$ cat config.mk
export PLATFORM = ihp-sg13g2
export DESIGN_NAME = stream_crossbar_switch
export DESIGN_NICKNAME = d
export VERILOG_FILES = /design/src/rtl/stream_crossbar_switch.sv
export SDC_FILE = /design/constraint.sdc
export NUM_CORES = 1
export LEC_CHECK = 0
export ABC_AREA = 1
export BUFFER_PORTS_ARGS = -buffer_cell sg13g2_buf_2
export CORE_AREA = 18 18 137 140
export DETAILED_ROUTE_END_ITERATION = 8
export DIE_AREA = 0 0 155 158
export PLACE_DENSITY = 0.82
export SYNTH_ARGS = -nofsm -noshare
export SYNTH_HDL_FRONTEND = slang
export SYNTH_SLANG_ARGS = --single-unit
$ cat constraint.sdc
create_clock -name clk_i -period 1.4 [get_ports clk_i]
set_input_delay 0.28 -clock clk_i [delete_from_list [all_inputs] [get_ports clk_i]]
set_output_delay 0.28 -clock clk_i [all_outputs]
set_load 0.005 [all_outputs]
$ cat src/rtl/stream_crossbar_switch.sv
// stream_crossbar_switch: registered S-to-M AXI-Stream crossbar.
// Each source steers beats by s_dest_i. Every output has its own round-robin arbiter that
// locks to one source from a packet's first accepted beat until its last beat is accepted,
// followed by a 2-entry skid slice, so no m_ready_i -> s_ready_o combinational path exists.
// Beats addressed to a non-existent output are accepted and discarded.
//
// Ports
//   clk_i      in   clock, rising edge
//   rst_ni     in   asynchronous active-low reset
//   s_data_i   in   S x T_DATA_WIDTH source data (source s at [s*T_DATA_WIDTH +: T_DATA_WIDTH])
//   s_dest_i   in   S x T_DEST_WIDTH target output index
//   s_last_i   in   S   last beat of packet
//   s_valid_i  in   S   source beat valid
//   s_ready_o  out  S   beat accepted when valid & ready
//   m_data_o   out  M x T_DATA_WIDTH registered output data
//   m_id_o     out  M x T_ID___WIDTH originating source index
//   m_last_o   out  M   last beat of packet
//   m_valid_o  out  M   output beat valid
//   m_ready_i  in   M   sink ready
module stream_crossbar_switch #(
  parameter int unsigned T_DATA_WIDTH = 8,
  parameter int unsigned S_DATA_COUNT = 2,
  parameter int unsigned M_DATA_COUNT = 3,
  parameter int unsigned T_ID___WIDTH = (S_DATA_COUNT > 1) ? $clog2(S_DATA_COUNT) : 1,
  parameter int unsigned T_DEST_WIDTH = (M_DATA_COUNT > 1) ? $clog2(M_DATA_COUNT) : 1
) (
  input  logic                                 clk_i,
  input  logic                                 rst_ni,
  input  logic [S_DATA_COUNT*T_DATA_WIDTH-1:0] s_data_i,
  input  logic [S_DATA_COUNT*T_DEST_WIDTH-1:0] s_dest_i,
  input  logic [S_DATA_COUNT-1:0]              s_last_i,
  input  logic [S_DATA_COUNT-1:0]              s_valid_i,
  output logic [S_DATA_COUNT-1:0]              s_ready_o,
  output logic [M_DATA_COUNT*T_DATA_WIDTH-1:0] m_data_o,
  output logic [M_DATA_COUNT*T_ID___WIDTH-1:0] m_id_o,
  output logic [M_DATA_COUNT-1:0]              m_last_o,
  output logic [M_DATA_COUNT-1:0]              m_valid_o,
  input  logic [M_DATA_COUNT-1:0]              m_ready_i
);

  localparam int unsigned DW = T_DATA_WIDTH;
  localparam int unsigned IW = T_ID___WIDTH;
  localparam int unsigned TW = T_DEST_WIDTH;
  localparam int unsigned S  = S_DATA_COUNT;
  localparam int unsigned M  = M_DATA_COUNT;

  localparam logic StIdle   = 1'b0;
  localparam logic StLocked = 1'b1;

  // Held low through reset and the first cycle after it so s_ready_o is 0 while in reset.
  logic en_q;

  logic [S-1:0]    req [M];
  logic [M-1:0]    gnt_vld;
  logic [IW-1:0]   gnt_id [M];
  logic [DW-1:0]   sel_data [M];
  logic [M-1:0]    sel_last;
  logic [M-1:0]    in_rdy;
  logic [M-1:0]    push;

  logic [M-1:0]    state_q;
  logic [IW-1:0]   lock_q [M];
  logic [IW-1:0]   rr_q [M];

  logic [M-1:0]    main_vld_q;
  logic [DW-1:0]   main_data_q [M];
  logic [IW-1:0]   main_id_q [M];
  logic [M-1:0]    main_last_q;
  logic [M-1:0]    skid_full_q;
  logic [DW-1:0]   skid_data_q [M];
  logic [IW-1:0]   skid_id_q [M];
  logic [M-1:0]    skid_last_q;

  // Request matrix, arbitration and input-side mux per output.
  always_comb begin
    for (int unsigned m = 0; m < M; m++) begin
      for (int unsigned s = 0; s < S; s++) begin
        req[m][s] = s_valid_i[s] && (32'(s_dest_i[s*TW +: TW]) == m);
      end
      gnt_vld[m] = 1'b0;
      gnt_id[m]  = '0;
      if (state_q[m] == StLocked) begin
        gnt_id[m]  = lock_q[m];
        gnt_vld[m] = req[m][lock_q[m]];
      end else begin
        // Scan from farthest to nearest offset after rr_q so the nearest requester wins.
        for (int unsigned i = S; i >= 1; i--) begin
          for (int unsigned s = 0; s < S; s++) begin
            if (req[m][s] && (((32'(rr_q[m]) + i) % S) == s)) begin
              gnt_vld[m] = 1'b1;
              gnt_id[m]  = IW'(s);
            end
          end
        end
      end
      sel_data[m] = '0;
      sel_last[m] = 1'b0;
      for (int unsigned s = 0; s < S; s++) begin
        if (gnt_id[m] == IW'(s)) begin
          sel_data[m] = s_data_i[s*DW +: DW];
          sel_last[m] = s_last_i[s];
        end
      end
      in_rdy[m] = en_q & ~skid_full_q[m];
      push[m]   = gnt_vld[m] & in_rdy[m];
    end
  end

  // Source ready: granted on its destination, or sinking a beat to a non-existent output.
  always_comb begin
    for (int unsigned s = 0; s < S; s++) begin
      s_ready_o[s] = 1'b0;
      if (32'(s_dest_i[s*TW +: TW]) >= M) begin
        s_ready_o[s] = en_q;
      end else begin
        for (int unsigned m = 0; m < M; m++) begin
          if ((32'(s_dest_i[s*TW +: TW]) == m) && gnt_vld[m] && (gnt_id[m] == IW'(s))) begin
            s_ready_o[s] = in_rdy[m];
          end
        end
      end
    end
  end

  // Arbiter state: lock on a non-last accepted beat, release and advance rr on a last beat.
  always_ff @(posedge clk_i or negedge rst_ni) begin
    if (!rst_ni) begin
      en_q <= 1'b0;
      for (int unsigned m = 0; m < M; m++) begin
        state_q[m] <= StIdle;
        lock_q[m]  <= '0;
        rr_q[m]    <= IW'(S - 1);
      end
    end else begin
      en_q <= 1'b1;
      for (int unsigned m = 0; m < M; m++) begin
        if (push[m]) begin
          if (sel_last[m]) begin
            state_q[m] <= StIdle;
            rr_q[m]    <= gnt_id[m];
          end else begin
            state_q[m] <= StLocked;
            lock_q[m]  <= gnt_id[m];
          end
        end
      end
    end
  end

  // Skid slice: the skid register only fills when main is held and a beat still arrives.
  always_ff @(posedge clk_i or negedge rst_ni) begin
    if (!rst_ni) begin
      main_vld_q  <= '0;
      main_last_q <= '0;
      skid_full_q <= '0;
      skid_last_q <= '0;
      for (int unsigned m = 0; m < M; m++) begin
        main_data_q[m] <= '0;
        main_id_q[m]   <= '0;
        skid_data_q[m] <= '0;
        skid_id_q[m]   <= '0;
      end
    end else begin
      for (int unsigned m = 0; m < M; m++) begin
        if (!main_vld_q[m] || m_ready_i[m]) begin
          if (skid_full_q[m]) begin
            main_vld_q[m]  <= 1'b1;
            main_data_q[m] <= skid_data_q[m];
            main_id_q[m]   <= skid_id_q[m];
            main_last_q[m] <= skid_last_q[m];
            skid_full_q[m] <= 1'b0;
          end else begin
            main_vld_q[m] <= push[m];
            if (push[m]) begin
              main_data_q[m] <= sel_data[m];
              main_id_q[m]   <= gnt_id[m];
              main_last_q[m] <= sel_last[m];
            end
          end
        end else if (push[m]) begin
          skid_full_q[m] <= 1'b1;
          skid_data_q[m] <= sel_data[m];
          skid_id_q[m]   <= gnt_id[m];
          skid_last_q[m] <= sel_last[m];
        end
      end
    end
  end

  for (genvar m = 0; m < M; m++) begin : g_out
    assign m_data_o[m*DW +: DW] = main_data_q[m];
    assign m_id_o[m*IW +: IW]   = main_id_q[m];
  end
  assign m_last_o  = main_last_q;
  assign m_valid_o = main_vld_q;

endmodule

* After elaboration in Yosys (flattened, before gate mapping) *
Cells that the tools add are included.

word-level totals
  input port bits = 29
  bits in registers = 76
  output and inout bits = 35
  word-level logic and storage cells = 206

operators by class
  eq/ne operators = 4
  $add $sub $neg = 6
  mux-type cells = 77
  bitwise gates (word level) = 18
  magnitude comparators = 5
  reductions and logical operators = 62

operators with widths
  operator                                                                       number
  32-bit zero test                                                               6
  8-bit 2-to-1 mux                                                               9
  1-bit 2-to-1 mux                                                               68
  1-bit logical AND                                                              30
  2-bit AND reduction                                                            12
  1-bit NOT                                                                      12
  2-bit nonzero test                                                             6
  1-bit adder (second input constant)                                            6
  1-bit AND                                                                      6
  1-bit by 2-bit less-than comparator with 1-bit output (second input constant)  3
  2-bit by 1-bit == test with 1-bit output (second input constant)               2
  2-bit == test (second input constant)                                          2
  2-bit greater-or-equal comparator (second input constant)                      2
  2-bit zero test                                                                2
  1-bit zero test                                                                3
  1-bit logical OR                                                               3

* Depth between registers and ports, before layout *
Gate-level depths: netlist (run 1).

  word-level depth = 14
  depth in mapped cells = 11
  mapped depth without buffers = 10

* Least setup slack after synthesis (run 1) *
OpenSTA, ideal clock, no wires.

  path kind = input to output
  from = in s_dest_i[1]
  to = out s_ready_o[0]
  buffers on the path = 2
  cell stages on the path = 10
  arrival = 0.924 ns
  data required time = 1.120 ns
  slack = 0.196 ns
  cell sequence = inv_4 nor2_1 nand3_1 buf_4 nand2_2 buf_8 nand2_1 nor2_2 a21oi_1 nand2_1

between the ends
  cells in the longest elaborated chain, start to end = 14
  elaborated cells between the ends (all ways) = 56
  classes of those cells = order compare: 1; eq/ne: 2; mux: 34; bitwise: 3; reduce/logical: 16

RTL lines
  element                         RTL line  text
  start: declaration              30        input logic [S_DATA_COUNT*T_DEST_WIDTH-1:0] s_dest_i,
  2-bit zero test                 78, 117
  1-bit logical AND               78        req[m][s] = s_valid_i[s] && (32'(s_dest_i[s*TW +: TW]) == m);
  1-bit logical AND               89        if (req[m][s] && (((32'(rr_q[m]) + i) % S) == s)) begin
  1-bit 2-to-1 mux (4 in a row)   89
  1-bit 2-to-1 mux                82        if (state_q[m] == StLocked) begin
  1-bit logical AND (2 in a row)  117       if ((32'(s_dest_i[s*TW +: TW]) == m) && gnt_vld[m] && (gnt_id[m] == IW'(s))) begin
  1-bit 2-to-1 mux (3 in a row)   117
  1-bit 2-to-1 mux (*)            113       if (32'(s_dest_i[s*TW +: TW]) >= M) begin
  end: declaration                33        output logic [S_DATA_COUNT-1:0] s_ready_o,

Mark *: on every way between the ends. The rest lies on a longest branch, timed or not. The select of a mux whose other input is x is not followed.

* Final worst setup path (run 1) *
  from = reg state_q[2]
  to = out s_ready_o[1]

between the ends
  cells in the longest elaborated chain, start to end = 5
  elaborated cells between the ends (all ways) = 6
  classes of those cells = mux: 4; reduce/logical: 2

RTL lines
  element                           RTL line  text
  start: declaration                61        logic [M-1:0] state_q;
  start signal: indexed assignment  130       state_q[m] <= StIdle;
  start signal: indexed assignment  139       state_q[m] <= StIdle;
  start signal: indexed assignment  142       state_q[m] <= StLocked;
  1-bit 2-to-1 mux                  82
  1-bit logical AND                 117
  1-bit logical AND (*)             117
  1-bit 2-to-1 mux (*)              117
  1-bit 2-to-1 mux (*)              113

Mark *: on every way between the ends. The rest lies on a longest branch, timed or not.

==> flow_metrics.py, run 1 <==
metrics = {
    "yosys": {
        "yosysWarnings": 1,
        "synth_seq_area_share_pct": 48.90,
        "ys_ff_latch": 76,
        "syn_area_per_cell_um2": 13.99,
        "synth.distinct_cells": 24,
        "syn-cell-area_um2": 7613,
        "synth_cells": 544,
        "syn-num-nets": 573,
    },
    "clocking": {
        "cts_tree": "done",
        "insertion_delay_ns": 0.33,
        "cts_buffers": 17,
        "cts-root-buf": "buf_4",
        "clkTransAtPathRegs_ns": 0.03,
        "cts_max_level": 4,
        "cts.sinks": 76,
        "clk_path_buf_depth": 2,
    },
    "outcome": {
        "status": "finished, violations left",
        "violations": "max-fanout violations, negative setup slack",
    },
    "timing": {
        "fin_crit_ns": 1.424,
        "drv_fanout": 1,
        "hold_viol": 0,
        "finalClockSkew_ns": 0.001971,
        "fmax_mhz": 702.2,
        "fin_ws_ns": -0.02411,
        "rsz0062_at_grt": "yes",
        "setup_viol": 2,
        "worst_slew_pin_slew_ns": 0.2677,
        "finalCritPeriodShare_pct": 101.7,
        "finalMaxSlewViolations": 0,
        "relSlewSlack_pct": 89.32,
    },
    "finish": {
        "final_common_cell": "nand2_1",
        "fin_area_um2": 9034,
        "syn_to_final_growth_pct": 18.66,
        "nets": 713,
        "final_cell_mix": "164 x nand2_1, 74 x buf_2, 70 x dfrbpq_1",
        "diodes": 0,
        "drive_above_1_share_pct": 20.12,
    },
    "global_routing": {
        "grt_remaining_overflow": 0,
        "grtUsageTotal_pct": 8.627,
        "grt_pass1_wl_um": 24140,
        "grt_start_max_net_pins": 17,
        "grt_antenna_before_repair": 0,
        "grt_pass1_vias": 4027,
    },
    "die": {
        "rows": 32,
        "chipHeight_um": 158,
        "core-area_um2": 14340,
        "ios": 64,
        "die_w_um": 155,
        "dieArea_um2": 24490,
        "start_util_pct": 53.09,
        "taps": 0,
    },
    "routing": {
        "wl_metal2_um": 8070,
        "drt-initial-drc-count": 224,
        "wl_metal4_um": 829,
        "routed_via_density": 5.813,
        "dr_total_vias": 3988,
        "drtPass1Iterations": 4,
        "wl_metal3_um": 6215,
        "ant_nets": 0,
        "wire_per_inst_um": 22.03,
        "drt_wl_total_um": 15120,
        "route.detailed.drc": 0,
    },
    "critical_path": {
        "endpoint_kind": "output port",
        "arrival_ns": 1.14,
        "worst-setup-path-type": "reg2out",
        "critPathMaxFanout": 4,
        "critPathLaunchType": "flip-flop",
        "critPathRequiredTime_ns": 1.12,
    },
    "job": {
        "max-cap-violations": 0,
    },
    "pwr": {
        "p_per_area_nw_per_um2": 718.6,
        "power_mw": 6.492,
        "peakVddDrop_uv": 10840,
        "leakagePower_nw": 386.4,
    },
    "placed_design": {
        "io_buffers": 63,
        "postPlaceCellArea_um2": 8346,
        "gp_congestion": 0.4917,
        "dp_hpwl_um": 11830,
    },
    "hold_path": {
        "hold_path_class": "in2reg",
    },
}
[timing repair]
item,in CTS,in global routing
setup endpoints to repair,2,25
hold buffers,0,0
gates cloned,0,0
pin swaps,8,9
gates resized for setup,9,21
setup buffers,18,8
[report_power, final]
part           internal (mW)  switching, mW
sequential              3.77          0.216
combinational          0.510          0.564
clock                  0.869          0.559
[kinds of logic (layout without fill, tap and decap cells)]
logic type	Yosys count	count (layout)	share of synthesized area, %
buf+inv	55	197	6.840
simple gates	363	363	38.23
other cells	1	1	0.09533
compound gates	49	49	5.934
flops	76	76	48.90
[routing by layer]
metal,GRT usage (%),part of all wire [%],vias to the layer above
Metal3,12.86,41,140
Metal4,0.1349,5.5,0
Metal1,-,-,2077
Metal2,22.84,53,1771
Metal5,0,0,-
[cells in the mapped netlist (all sizes together)]
master / instances / share of area, %
nand2: 179 / 18
dfrbpq: 76 / 49
nor2: 71 / 7.1
nand3: 69 / 8.2
o21ai: 29 / 3.5
inv: 28 / 2.2
buf: 27 / 4.7
and2: 24 / 2.9
a21oi: 19 / 2.3
nor2b: 9 / 1.1
nand2b: 6 / 0.71
nand4: 3 / 0.43
nor3: 2 / 0.24
a22oi: 1 / 0.14
tiehi: 1 / 0.095
[layout make-up]
type | instances | area (µm²)
sequential | 76 | 3734
tie | 1 | 7.258
clock buffer | 17 | 391.9
timing repair buffer | 148 | 1312
inverter | 28 | 168.7
clock inverter | 4 | 21.77
multi-input combinational | 412 | 3398
fill | 757 | 5307
[per-stage QoR]
| stage | setup slack [ns] | hold WS (ns) | utilization (%) | instances | TNS [ns] |
|---|---|---|---|---|---|
| after floorplan | 0.1963 | 0.2654 | - | 544 | 0 |
| after global placement | 0.1052 | 0.2740 | 58.20 | 644 | 0 |
| after detailed placement | 0.03127 | 0.2735 | 58.20 | 644 | 0 |
| after CTS | -0.004900 | 0.1579 | 62.16 | 683 | -0.004900 |
| after global routing | -0.1223 | 0.1584 | 62.99 | 686 | -0.2463 |
| final | -0.02411 | 0.1655 | 62.99 | 686 | -0.03315 |
[registers in the layout, indices dropped and copies added (netlist names)]
| register | count |
|---|---|
| state_q | 3 |
| lock_q | 3 |
| rr_q | 3 |
| m_data_o | 24 |
| m_last_o | 3 |
| skid_id_q | 3 |
| m_id_o | 3 |
| m_valid_o | 3 |
| en_q | 1 |
| skid_full_q | 3 |
| skid_data_q | 24 |
| skid_last_q | 3 |
[critical path, cell delays in order, from the launching register on]
cell and delay, ns:
dfrbpq_2 0.20, a21oi_2 0.09, nand3_1 0.13, nand2_2 0.08, nor2b_1 0.04, a21oi_1 0.08, nand3_1 0.10, buf_2 0.10
[path summary, 6_finish.rpt]
kind / from / endpoint / slack [ns] / cells after the start
worst max-delay path: state_q[2]$_DFFE_PN0P_ / s_ready_o[1] / -0.02 / 7
worst min-delay path: s_last_i[0] / rr_q[0]$_DFFE_PN1P_ / 0.17 / 3
worst max register to register: lock_q[2]$_DFFE_PN0P_ / skid_last_q[0]$_DFFE_PN0P_ / 0.12 / 13
worst min register to register: m_last_o[0]$_DFFE_PN0P_ / m_last_o[0]$_DFFE_PN0P_ / 0.29 / 2
max in group asynchronous: rst_ni / m_data_o[3]$_DFFE_PN0P_ / 0.81 / 3
min in group asynchronous: rst_ni / skid_data_q[4]$_DFFE_PN0P_ / 0.22 / 1
Power figures use the tool's default switching activity.
==> run 2: changes to the inputs <==
SETUP_SLACK_MARGIN = 0.02   (was unset)
==> flow_metrics.py, run 2 (synthesized netlist as in run 1, its figures left out) <==
metrics = {
    "placed_design": {
        "postPlaceCellArea_um2": 8346,
        "io_buffers": 63,
        "dp_cells": 644,
        "dp_hpwl_um": 11830,
        "gp_congestion": 0.4917,
    },
    "clocking": {
        "cts.sinks": 76,
        "holdBufCountCts": 0,
        "cts_max_level": 4,
        "clk_path_buf_depth": 2,
        "cts_tree": "done",
        "insertion_delay_ns": 0.33,
        "cts_buffers": 17,
        "clkTransAtPathRegs_ns": 0.03,
        "cts-root-buf": "buf_4",
    },
    "critical_path": {
        "worstPathCellList": "a21oi_2 > nand3_1 > nand2_2 > nor2b_1 > a21oi_1 > nand3_1 > buf_2",
        "critPathRequiredTime_ns": 1.12,
        "cp_num_buf_inv": 1,
        "cpLargestDelayFamily": "simple AND/OR/NAND/NOR gates",
        "arrival_ns": 1.14,
        "r2r_slack_ns": 0.13,
        "cp_slowest_cell": "dfrbpq_2",
        "slowest_delay_ns": 0.20,
        "endpoint_kind": "output port",
        "critPathLaunchType": "flip-flop",
        "worst-setup-path-type": "reg2out",
        "startpoint": "state_q[2]$_DFFE_PN0P_",
        "worstReg2RegStart": "lock_q[2]$_DFFE_PN0P_",
        "critPathMaxFanout": 4,
        "crit_top_cell": "nand3_1",
    },
    "outcome": {
        "violations": "max-fanout violations, negative setup slack",
        "status": "finished, violations left",
    },
    "job": {
        "max-cap-violations": 0,
    },
    "die": {
        "core-area_um2": 14340,
        "ios": 64,
        "rows": 32,
        "taps": 0,
        "dieArea_um2": 24490,
        "chipHeight_um": 158,
        "start_util_pct": 53.09,
        "die_w_um": 155,
    },
    "global_routing": {
        "grt_pass1_vias": 4029,
        "grt_start_max_net_pins": 17,
        "grt_antenna_before_repair": 0,
        "grt_remaining_overflow": 0,
        "grt_pass1_wl_um": 24240,
        "grtUsageTotal_pct": 8.652,
    },
    "timing": {
        "finalClockSkew_ns": 0.001927,
        "whs_ns": 0.1689,
        "setup_viol": 1,
        "rsz0062_at_grt": "yes",
        "worst_slew_pin_slew_ns": 0.2671,
        "fmax_mhz": 704.1,
        "finalMaxSlewViolations": 0,
        "relSlewSlack_pct": 89.35,
        "fin_crit_ns": 1.420,
        "tns_ns": -0.02020,
        "finalCritPeriodShare_pct": 101.4,
        "fin_ws_ns": -0.02020,
        "hold_viol": 0,
        "drv_fanout": 1,
    },
    "finish": {
        "nets": 714,
        "syn_to_final_growth_pct": 18.23,
        "fin_area_um2": 9001,
        "diodes": 0,
        "fin_cells": 687,
        "final_cell_mix": "163 x nand2_1, 73 x buf_2, 70 x dfrbpq_1, 70 x buf_1, 69 x nand3_1",
        "drive_above_1_share_pct": 19.51,
        "final_common_cell": "nand2_1",
    },
    "routing": {
        "ant_nets": 0,
        "wire_per_inst_um": 21.90,
        "route.detailed.drc": 0,
        "drt_wl_total_um": 15040,
        "dr_total_vias": 3992,
        "routed_via_density": 5.811,
        "drtPass1Iterations": 4,
        "drt-initial-drc-count": 194,
    },
    "hold_path": {
        "hold_path_startpoint": "s_last_i[0]",
        "hold_path_class": "in2reg",
    },
    "pwr": {
        "p_per_area_nw_per_um2": 721.2,
        "leakagePower_nw": 387.6,
        "peakVddDrop_uv": 10820,
        "power_mw": 6.492,
    },
}
run 2: through the flow:
| stage | util, % | worst slack [ns] |
|---|---|---|
| 2_1_floorplan | - | 0.1963 |
| 3_3_place_gp | 58.20 | 0.1052 |
| 3_5_place_dp | 58.20 | 0.03127 |
| 4_1_cts | 62.34 | 0.002524 |
| 5_1_grt | 62.77 | -0.1081 |
| 6_report | 62.77 | -0.02020 |
run 2: power by group:
group          internal, mW  total (mW)  switching, mW
combinational         0.511        1.08          0.565
sequential             3.77        3.99          0.216
clock                 0.868        1.43          0.557
total                  5.15        6.49           1.34
run 2: area by class of cell:
cell class | instances | area (µm²)
multi-input combinational | 412 | 3393
fill | 759 | 5340
clock buffer | 17 | 391.9
clock inverter | 4 | 21.77
inverter | 28 | 168.7
sequential | 76 | 3734
tie | 1 | 7.258
timing repair buffer | 149 | 1285
run 2: layer usage:
metal,up-vias,track usage [%],routed length [µm]
Metal1,2077,-,-
Metal4,0,0.1349,685
Metal5,-,0,0
Metal2,1781,22.92,8122
Metal3,134,12.89,6235
run 2: final timing paths:
kind                                               end  cells after the start
min reg2reg                    m_last_o[0]$_DFFE_PN0P_                      2
max reg2reg                skid_data_q[23]$_DFFE_PN0P_                     13
max in group asynchronous      m_data_o[3]$_DFFE_PN0P_                      3
min in group asynchronous   skid_data_q[4]$_DFFE_PN0P_                      1
max                                       s_ready_o[1]                      7
min                                rr_q[0]$_DFFE_PN1P_                      3
run 2: worst reg2reg max path, delay by kind of cell (launching register included):
kind	cells	stage delay (ns)
and+or+nand+nor	6	0.46
buffers and inverters	6	0.45
DFF	1	0.20
AOI/OAI and AO/OA	1	0.05
run 2: timing repair:
item                                    in CTS  in global routing
setup buffers                               20                  6
resized for setup                           13                 11
endpoints found under the setup margin       2                 25
pin swaps                                   12                  4
